File: config.mk
export PLATFORM = ihp-sg13g2
export DESIGN_NAME = ripemd_block_builder
export DESIGN_NICKNAME = d
export VERILOG_FILES = /design/src/rtl/ripemd_pkg.sv /design/src/rtl/ripemd_block_builder.sv
export SDC_FILE = /design/constraint.sdc
export NUM_CORES = 1
export LEC_CHECK = 0
export ABC_AREA = 1
export BUFFER_PORTS_ARGS = -buffer_cell sg13g2_buf_2
export CORE_MARGIN = 20
export CORE_UTILIZATION = 54
export DETAILED_ROUTE_END_ITERATION = 12
export PLACE_DENSITY = 0.8
export SYNTH_ARGS = -nofsm -noshare
export SYNTH_HDL_FRONTEND = slang
export SYNTH_SLANG_ARGS = --single-unit
File: constraint.sdc
create_clock -name clk -period 1.28 [get_ports clk]
set_input_delay 0.192 -clock clk [delete_from_list [all_inputs] [get_ports clk]]
set_output_delay 0.192 -clock clk [all_outputs]
set_load 0.005 [all_outputs]
File: src/rtl/ripemd_pkg.sv
// ripemd_pkg: shared RIPEMD-160 constants and helpers.
//   - RMD_IV0..RMD_IV4 : RIPEMD-160 initial chaining values
//   - PAD_80 / PAD_LEN : fixed padding words for a 32-byte message
//   - bb_state_e       : block-builder state encoding
//   - bswap32          : 32-bit byte reversal (big-endian word -> LE load)
package ripemd_pkg;

  localparam logic [31:0] RMD_IV0 = 32'h6745_2301;
  localparam logic [31:0] RMD_IV1 = 32'hEFCD_AB89;
  localparam logic [31:0] RMD_IV2 = 32'h98BA_DCFE;
  localparam logic [31:0] RMD_IV3 = 32'h1032_5476;
  localparam logic [31:0] RMD_IV4 = 32'hC3D2_E1F0;

  // 0x80 terminator byte right after the 32-byte digest, and the bit
  // length (256) in the little-endian length field.
  localparam logic [31:0] PAD_80  = 32'h0000_0080;
  localparam logic [31:0] PAD_LEN = 32'h0000_0100;

  typedef enum logic {
    ST_COLLECT = 1'b0,
    ST_ISSUE   = 1'b1
  } bb_state_e;

  function automatic logic [31:0] bswap32(input logic [31:0] w);
    return {w[7:0], w[15:8], w[23:16], w[31:24]};
  endfunction

endpackage

File: src/rtl/ripemd_block_builder.sv
// ripemd_block_builder: turns a streamed SHA-256 digest (8 words, H0 first)
// into one padded RIPEMD-160 message block, with credit-based flow control
// toward the downstream RIPEMD-160 pipeline.
// Ports:
//   clk, rst_n          clock, async active-low reset
//   s_valid/s_ready     digest word handshake; s_data word, s_last final word
//   o_valid             one-cycle pulse, block holds a new padded block
//   block[511:0]        X[j] at bits [511-32j -: 32]
//   done_i              downstream completion pulse, returns one credit
//   err                 one-cycle protocol-error pulse
module ripemd_block_builder
  import ripemd_pkg::*;
#(
  parameter int CREDITS = 1
) (
  input  logic         clk,
  input  logic         rst_n,
  input  logic         s_valid,
  output logic         s_ready,
  input  logic [31:0]  s_data,
  input  logic         s_last,
  output logic         o_valid,
  output logic [511:0] block,
  input  logic         done_i,
  output logic         err
);

  localparam int CW = $clog2(CREDITS + 1);
  localparam logic [CW-1:0] CRED_MAX = CW'(CREDITS);

  bb_state_e      state_q, state_d;
  logic [2:0]     cnt_q, cnt_d;
  logic [CW-1:0]  cred_q, cred_d;
  logic           err_q, err_d;
  logic [7:0][31:0] x_q;    // collection buffer, index = word number
  logic [7:0][31:0] blk_q;  // copy of the last issued block
  logic           accept, issue;

  always_comb begin
    state_d = state_q;
    cnt_d   = cnt_q;
    cred_d  = cred_q;
    err_d   = 1'b0;
    s_ready = (state_q == ST_COLLECT);
    issue   = (state_q == ST_ISSUE) && (cred_q != '0);
    accept  = s_valid && s_ready;

    case (state_q)
      ST_COLLECT: begin
        if (accept) begin
          if (cnt_q == 3'd7) begin
            state_d = ST_ISSUE;
            cnt_d   = 3'd0;
            err_d   = !s_last;        // 8th word without s_last: still issue
          end else if (s_last) begin
            cnt_d = 3'd0;             // early termination: drop partial digest
            err_d = 1'b1;
          end else begin
            cnt_d = cnt_q + 3'd1;
          end
        end
      end
      ST_ISSUE: if (issue) state_d = ST_COLLECT;
      default:  state_d = ST_COLLECT;
    endcase

    // A credit returned in the issue cycle cancels the one consumed.
    if (issue && !done_i) begin
      cred_d = cred_q - 1'b1;
    end else if (done_i && !issue) begin
      if (cred_q == CRED_MAX) err_d = 1'b1;   // spurious return, ignored
      else                    cred_d = cred_q + 1'b1;
    end
  end

  always_ff @(posedge clk or negedge rst_n) begin
    if (!rst_n) begin
      state_q <= ST_COLLECT;
      cnt_q   <= 3'd0;
      cred_q  <= CRED_MAX;
      err_q   <= 1'b0;
      x_q     <= '0;
      blk_q   <= '0;
    end else begin
      state_q <= state_d;
      cnt_q   <= cnt_d;
      cred_q  <= cred_d;
      err_q   <= err_d;
      if (accept) x_q[cnt_q] <= bswap32(s_data);
      if (issue)  blk_q      <= x_q;
    end
  end

  // In the issue cycle the buffer is shown directly; afterwards the copy
  // keeps the block stable while the buffer refills for the next digest.
  always_comb begin
    block = '0;
    for (int j = 0; j < 8; j++)
      block[511-32*j -: 32] = issue ? x_q[j] : blk_q[j];
    block[511-32*8  -: 32] = PAD_80;
    block[511-32*14 -: 32] = PAD_LEN;
  end

  assign o_valid = issue;
  assign err     = err_q;

endmodule

==> metrics.md, run 1 <==
| Metric | Value |
|---|---|
| Violations in the final reports | fanout limit, setup timing |
| Number of antenna-violating nets in the routed design | 0 |
| Post-layout min period | 1.73 ns |
| Stages on the worst setup path | 16 |
| Tapcells | 0 |
| Post-DP HPWL | 70600 um |
| Area contributors post-synth | dfrbpq_1 (62%), mux2_1 (8.6%), nand2_1 (8.1%), buf_1 (5.3%), nand3_1 (4.4%) |
| Tcrit/Tclk final | 135% |
| Sequential Power Share | 52.7% |
| Setup repair after global routing missed its margin | yes |
| Fraction of post-synthesis cell area in the top cell type by area | 62.3% |
| DRC viols | 0 |
| Clk slew on worst S/H paths | 0.03 ns |
| Die Ht | 315 um |
| Type of destination of the critical path | register |
| Number of buffers added by the clock tree synthesis step | 82 |
| Critical R2R Capture | blk_q[117] |
| Clock Skew | 0.00977 ns |
| First-pass iteration count of the detailed router | 5 |
| N_diodes | 0 |
| Run status | finished, violations left |
| Arrival time of the worst setup path | 2.02 ns |
| Yosys top cell by area | dfrbpq_1 |
| Worst Hold End | cnt_q[1] |
| Count of pins over their slew limit | 0 |
| Number of antenna violations at the first check in global routing | 0 |
| Remaining max-slew budget at the tightest pin | 89.3% |
| Library cell contributing the largest single delay on the critical path | dfrbpq_2 |
| Class of the most critical setup path | register to register |
| I/O Buffers | 295 |
| Count of warnings emitted by yosys | 1 |
| Number of stages on the worst hold path | 4 |
| Mean area per synthesized cell | 19.1 sq um |
| CP top delay family | buffers and inverters |
| Starting utilization of the core area | 55.4% |
| P_int | 47.9 mW |
| Vias in the first global route | 17700 |
| Clock latency reported for the late side of the worst-skew pair | 0.41 ns |
| Root buffer cell | buf_8 |
| Startpoint of the most critical hold path | s_valid |
| Net Sw Frac | 23.1% |
| Worst reg2reg setup slack | -0.45 ns |
| Placeable core region | 73600 sq um |
| FF-to-FF path depth | 16 |
| Fraction of layout instances using a drive strength above 1 | 23.1% |
| Power per cell area | 1160 nW/um^2 |
| First DRT Iteration DRCs | 1394 |
| Wire length of the first global-routing pass | 145000 um |
| CTS tree | done |
| Max-fanout violation count | 1 |
| NetSw | 14.3 mW |
| Final Setup Violations | 265 |
| Number of max-capacitance violations reported | 0 |
| Maximum fanout encountered on the critical timing path | 8 |
| Crit path setup slack, layout | -0.451 ns |
| Horizontal die dimension | 315 um |
| Number of distinct library cell variants in the gate-level netlist after synthesis | 21 |
| CP most frequent cell | buf_1 |
| Clock share of power | 25.9% |
| Number of hold violations in the final report | 0 |
| Clk buf depth | 3 |
| Worst stage delay on the critical path | 0.19 ns |
| Kind of path behind the tightest hold check | input port to register |
| Row Count | 71 |
| Leakage power summed over all cells | 1790 nW |
| Total instance count after detailed placement | 2597 |
| Total length of routed wires | 108000 um |
| Share of power burned in combinational logic | 21.3% |
| Post-layout instance count excluding filler cells | 2938 |
| Fraction of the core area covered by cells at the end of the flow | 73.1% |
| Pin count of the biggest net entering global routing | 17 |
| Gp weighted congestion | 0.635 |
| Final Net Count | 2961 |
| Number of buffers and inverters on the critical path | 14 |
| Number of register bits inferred by synthesis | 518 |
| I/O pin count | 552 |
| Maximum clock frequency | 578 MHz |
| Gate count after technology mapping | 2129 |
| H-tree lvl count | 4 |
| Actual transition at the worst max-transition pin | 0.268 ns |
| Worst voltage drop across the vdd grid | 0.0392 V |
| Start of the worst register-to-register path | cred_q |
| Total overflow reported by the global router | 0 |
| Area Growth Syn to Fin | 32.1% |
| Post-Syn Area | 40700 sq um |
| Routed via count divided by cell count | 6.08 |
| Worst path required time | 1.57 ns |
| Clock sink count | 518 |
| Total track usage | 12.9% |
| Routed length per placed instance | 36.7 um |
| Total Die Area | 99000 sq um |
| CP cell instances | inv_2 -> nand2_2 -> buf_16 -> buf_16 -> buf_8 -> buf_16 -> o21ai_1 -> buf_1 -> buf_1 -> buf_1 -> buf_1 -> buf_1 -> buf_1 -> buf_1 -> buf_1 -> buf_2 |
| Share of the yosys chip area belonging to registers | 62.3% |
| Kind of launch point of the worst setup path | register |
| Number of vias in the routed layout | 17900 |
==> Yosys cell counts <==
cell type    n
a21oi_1      6
buf_1      295
buf_2       42
buf_4       49
buf_8       23
dfrbpq_1   518
inv_1       71
inv_2        3
inv_4        2
mux2_1     192
nand2_1    457
nand2_2      6
nand3_1    196
nor2_1      38
nor2_2      34
nor2b_1     65
nor3_1      64
nor3_2       1
o21ai_1     65
tiehi        1
tielo        1
==> area by class of cell <==
cell class | count | area [sq um]
clock inverter | 1 | 7.26
timing repair buffer | 866 | 10500
tie | 256 | 1860
fill | 2706 | 19800
multi-input combinational | 1124 | 11200
clock buffer | 97 | 4380
inverter | 76 | 445
sequential | 518 | 25400
==> per-layer routing <==
metal	wire length (um)	GRT usage, %
Metal2	55400	31.6
Metal3	46200	20.4
Metal4	6280	0.900
Metal5	25	0
==> worst min-delay path, delay by kind of cell <==
family | cells | cell delay (ns)
compound gates | 2 | 0.08
simple gates | 1 | 0.06
buf+inv | 1 | 0.07
==> power groups by stage <==
stage                     Sequential, mW  Clock, mW  Combinational [mW]
final                               32.8       16.1                13.3
after global routing                33.1       16.7                14.4
after CTS                           32.6       16.0                11.9
after detailed placement            32.7          0                10.4
after global placement              32.5          0                10.1
after floorplan                     31.9          0                6.10
==> through the flow <==
step / worst slack, ns / TNS, ns / area [sq um] / power [mW] / hold slack, ns
after floorplan: 0.349 / 0 / 42600 / 38.0 / 0.245
after global placement: 0.0284 / 0 / 44600 / 42.6 / 0.275
after detailed placement: -0.0756 / -0.472 / 44600 / 43.1 / 0.279
after CTS: -0.291 / -60.60 / 51900 / 60.4 / 0.000631
after global routing: -0.513 / -95.98 / 53800 / 64.2 / 0.0196
final: -0.451 / -66.95 / 53800 / 62.2 / 0.0667
==> how the worst max path moves through the flow <==
stage                     startpoint         end  slack, ns
after floorplan              state_q  block[259]       0.35
after global placement      cnt_q[1]     x_q[99]       0.03
after detailed placement      cred_q  block[401]      -0.08
after CTS                     cred_q  block[403]      -0.29
after global routing          cred_q  blk_q[117]      -0.51
final                         cred_q  blk_q[117]      -0.45
==> registers in the layout, indices dropped and copies added (netlist names) <==
register,cells
err,1
cred_q,1
state_q,1
blk_q,256
x_q,256
cnt_q,3
==> placed cells by master, fill, tap and decap left out <==
cell / instances
a21oi_1: 5
a21oi_2: 1
buf_1: 372
buf_16: 160
buf_2: 348
buf_4: 22
buf_8: 60
dfrbpq_1: 516
dfrbpq_2: 2
dlygate4sd3_1: 1
inv_1: 69
inv_2: 5
inv_4: 2
inv_8: 1
mux2_1: 178
mux2_2: 14
nand2_1: 439
nand2_2: 24
nand3_1: 196
nor2_1: 37
nor2_2: 35
nor2b_1: 65
nor3_1: 61
nor3_2: 4
o21ai_1: 65
tiehi: 2
tielo: 254
==> repair_timing <==
item                                    4_1_cts  5_1_grt
hold buffers                                  1        0
gates resized for setup                     188      122
pin swaps                                    22       38
hold endpoints to repair                      2        0
endpoints found under the setup margin      267      354
setup buffers                               162      139
==> kinds of logic after synthesis <==
logic type / after synthesis / share of synthesized area, %
AO/OA/AOI/OAI: 71 / 1.58
buffers and inverters: 485 / 10.3
flip-flops: 518 / 62.3
multiplexers: 192 / 8.56
other: 2 / 0.0356
AND/OR/NAND/NOR: 861 / 17.2
(Power assumes the default switching activity.)
==> run 2: changes to the inputs <==
--- a/config.mk
+++ b/config.mk
@@ -5,12 +5,11 @@
 export SDC_FILE = /design/constraint.sdc
 export NUM_CORES = 1
 export LEC_CHECK = 0
-export ABC_AREA = 1
 export BUFFER_PORTS_ARGS = -buffer_cell sg13g2_buf_2
 export CORE_MARGIN = 20
-export CORE_UTILIZATION = 54
+export CORE_UTILIZATION = 53
 export DETAILED_ROUTE_END_ITERATION = 12
-export PLACE_DENSITY = 0.8
+export PLACE_DENSITY = 0.79
 export SYNTH_ARGS = -nofsm -noshare
 export SYNTH_HDL_FRONTEND = slang
 export SYNTH_SLANG_ARGS = --single-unit
==> metrics.md, run 2 <==
| Metric | Value |
|---|---|
| Run status | finished, violations left (unchanged) |
| Violations in the final reports | fanout limit, setup timing (unchanged) |
| Yosys top cell by area | dfrbpq_1 (unchanged) |
| Number of vias in the routed layout | 12200 (was 17900) |
| Mean area per synthesized cell | 27.0 sq um (was 19.1 sq um) |
| Power per cell area | 958 nW/um^2 (was 1160 nW/um^2) |
| Pre-CTS setup slack | -0.331 ns (was -0.0756 ns) |
| Placeable core region | 71100 sq um (was 73600 sq um) |
| Top cells by count, synth | dfrbpq_1 (518), mux2_1 (512), buf_1 (288), buf_8 (36), buf_4 (13) (was dfrbpq_1 (518), nand2_1 (457), buf_1 (295), nand3_1 (196), mux2_1 (192)) |
| Worst path required time | 1.09 ns (was 1.57 ns) |
| Actual transition at the worst max-transition pin | 0.268 ns (about the same) |
| Cell with the most instances after synthesis | dfrbpq_1 (unchanged) |
| Global Route Metal4 Usage | 0% (was 0.900%) |
| Number of max-capacitance violations reported | 0 (unchanged) |
| Die Ht | 309 um (was 315 um) |
| Clk slew on worst S/H paths | 0.02 ns (was 0.03 ns) |
| Post-layout instance count excluding filler cells | 2030 (was 2938) |
| Total instance count after detailed placement | 1842 (was 2597) |
| Synth Flop Type | dfrbpq_1 (unchanged) |
| Post-DP HPWL | 58700 um (was 70600 um) |
| Row Count | 70 (was 71) |
| Starting utilization of the core area | 53.9% (was 55.4%) |
| DRC viols | 0 (unchanged) |
| Total Die Area | 95500 sq um (was 99000 sq um) |
| Most common cell after layout, fill and taps aside | dfrbpq_1 (unchanged) |
| Final Net Count | 2053 (was 2961) |
| Routed via count divided by cell count | 5.99 (was 6.08) |
| Maximum fanout encountered on the critical timing path | 8 (unchanged) |
| Area contributors post-synth | dfrbpq_1 (66%), mux2_1 (24%), buf_1 (5.4%), buf_8 (2.2%), buf_4 (0.49%) (was dfrbpq_1 (62%), mux2_1 (8.6%), nand2_1 (8.1%), buf_1 (5.3%), nand3_1 (4.4%)) |
| Crit path setup slack, layout | -0.259 ns (was -0.451 ns) |
| First-pass iteration count of the detailed router | 4 (was 5) |
| Net Sw Frac | 16.2% (was 23.1%) |
| Leakage power summed over all cells | 1940 nW (was 1790 nW) |
| Worst setup path start | state_q (was cred_q) |
| Clock latency reported for the late side of the worst-skew pair | 0.42 ns (was 0.41 ns) |
| Power, Total | 46.4 mW (was 62.2 mW) |
| P_int | 38.9 mW (was 47.9 mW) |
| H-tree lvl count | 4 (unchanged) |
| Setup repair after global routing missed its margin | yes (unchanged) |
| Horizontal die dimension | 309 um (was 315 um) |
| Wire length of the first global-routing pass | 114000 um (was 145000 um) |
| Sequential Power Share | 58.7% (was 52.7%) |
| Worst voltage drop across the vdd grid | 0.00876 V (was 0.0392 V) |
| Number of buffers added by the clock tree synthesis step | 82 (unchanged) |
| Tcrit/Tclk final | 120% (was 135%) |
| Pin count of the biggest net entering global routing | 17 (unchanged) |
| Final Setup Violations | 257 (was 265) |
| Number of antenna violations at the first check in global routing | 0 (unchanged) |
| Arrival time of the worst setup path | 1.35 ns (was 2.02 ns) |
| Clock share of power | 34.5% (was 25.9%) |
| Share of power burned in combinational logic | 6.8% (was 21.3%) |
| Tapcells | 0 (unchanged) |
| GR Util Metal3 | 17.9% (was 20.4%) |
| Fraction of the core area covered by cells at the end of the flow | 68.0% (was 73.1%) |
| NetSw | 7.49 mW (was 14.3 mW) |
| I/O Buffers | 295 (unchanged) |
| CTS tree | done (unchanged) |
| Kind of launch point of the worst setup path | register (unchanged) |
| Number of antenna-violating nets in the routed design | 0 (unchanged) |
| Maximum clock frequency | 650 MHz (was 578 MHz) |
| Fraction of layout instances using a drive strength above 1 | 27.7% (was 23.1%) |
| Number of register bits inferred by synthesis | 518 (unchanged) |
| Clock sink count | 518 (unchanged) |
| Number of distinct library cell variants in the gate-level netlist after synthesis | 26 (was 21) |
| Area Growth Syn to Fin | 26.1% (was 32.1%) |
| Filler cell count in the final layout | 2649 (was 2706) |
| Highest-count cells in the layout ignoring fill and taps | dfrbpq_1 (516), mux2_1 (493), buf_2 (335) (was dfrbpq_1 (516), nand2_1 (439), buf_1 (372)) |
| Total track usage | 10.6% (was 12.9%) |
| Count of pins over their slew limit | 0 (unchanged) |
| Gate count after technology mapping | 1421 (was 2129) |
| Number of hold violations in the final report | 0 (unchanged) |
| Root buffer cell | buf_8 (unchanged) |
| Routed length per placed instance | 39.9 um (was 36.7 um) |
| Vias in the first global route | 13500 (was 17700) |
| Clock Skew | 0.00767 ns (was 0.00977 ns) |
| Start of the worst register-to-register path | state_q (was cred_q) |
| Clk buf depth | 3 (unchanged) |
| Fraction of post-synthesis cell area in the top cell type by area | 66.2% (was 62.3%) |
| Worst hold slack | 0.0520 ns (was 0.0667 ns) |
| First DRT Iteration DRCs | 518 (was 1394) |
| Max-fanout violation count | 1 (unchanged) |
| Class of the most critical setup path | register to primary output (was register to register) |
| Biggest registers after layout | blk_q x256, x_q x256, cnt_q x3 (unchanged) |
| Kind of path behind the tightest hold check | input port to register (unchanged) |
| Total length of routed wires | 81100 um (was 108000 um) |
| Total overflow reported by the global router | 0 (unchanged) |
| Most congested layer reported by global routing | Metal2 (unchanged) |
| N_diodes | 0 (unchanged) |
| Gp weighted congestion | 0.643 (was 0.635) |
| Startpoint of the most critical hold path | s_data[23] (was s_valid) |
| Share of the yosys chip area belonging to registers | 66.2% (was 62.3%) |
| Remaining max-slew budget at the tightest pin | 89.3% (about the same) |
| Count of warnings emitted by yosys | 1 (unchanged) |
| Register area | 25400 sq um (unchanged) |
| Footprint of the multi-input gates | 9700 sq um (was 11200 sq um) |
| Post-layout min period | 1.54 ns (was 1.73 ns) |
| GR Metal2 Demand/Resource | 25.0% (was 31.6%) |
| Post-Syn Area | 38400 sq um (was 40700 sq um) |
| I/O pin count | 552 (unchanged) |
| Type of destination of the critical path | primary output (was register) |
-- run 2: cell count changes after synthesis, sizes merged, moves of 5 or more --
cell / before / now
nand2: 463 / 2
mux2: 192 / 512
nand3: 196 / 2
inv: 76 / 4
nor2: 72 / 4
nor2b: 65 / 3
nor3: 65 / 3
o21ai: 65 / 5
buf: 409 / 350
nand2b: 0 / 5
-- run 2: worst paths after layout --
path	slack (ns)	cells past startpoint	to
worst min register to register	0.31	1	x_q[220]
worst min-delay path	0.05	2	x_q[79]
worst max-delay path	-0.26	7	block[382]
min in group asynchronous	0.11	2	x_q[143]
max in group asynchronous	0.53	5	blk_q[39]
worst max register to register	0.04	7	x_q[115]
-- run 2: through the flow --
| step | TNS (ns) | area [sq um] |
|---|---|---|
| floorplan | 0 | 40200 |
| global placement | 0 | 41900 |
| detailed placement | -4.15 | 42000 |
| CTS | -68.17 | 47400 |
| global route | -84.75 | 48400 |
| finish | -54.85 | 48400 |
-- run 2: routing by layer --
metal,routed length [um],vias up,part of all wire (%)
Metal1,-,5992,-
Metal2,42600,5977,53
Metal3,37500,180,46
Metal4,875,11,1.1
Metal5,58,-,0.072
-- run 2: what timing repair did --
action	in CTS	in global routing
gates resized for setup	98	58
setup buffers	46	43
pin swaps	1	2
setup endpoints to repair	265	313
hold buffers	2	0
hold endpoints to repair	3	0
-- run 2: worst max-delay path, cell delays in order (launching register included) --
cell	delay (ns)
dfrbpq_2	0.18
inv_2	0.03
nor2_2	0.10
buf_8	0.15
buf_16	0.10
buf_8	0.08
mux2_1	0.19
buf_2	0.10
-- run 2: kinds of logic after synthesis --
group,after synthesis,share of synthesized area [%]
flip-flops,518,66.2
buffers and inverters,354,8.62
multiplexers,512,24.2
other,2,0.0378
AND/OR/NAND/NOR,24,0.686
AO/OA/AOI/OAI,11,0.279
-- run 2: area by class of cell --
cell class	count	share of cell area (%)
flip-flops and latches	518	52.5
clock buffers	97	9.05
repair buffers	607	14.5
multi-input cells	547	20.1
clock inverters	1	0.0150
inverters	4	0.0488
tie cells	256	3.84
-- run 2: power by group through the flow --
stage	combinational [mW]	sequential (mW)	clock, mW
4_1_cts	3.04	27.2	16.0
5_1_grt	3.41	27.4	16.6
3_3_place_gp	2.86	27.3	0
2_1_floorplan	2.13	26.8	0
3_5_place_dp	2.96	27.3	0
6_report	3.14	27.2	16.0
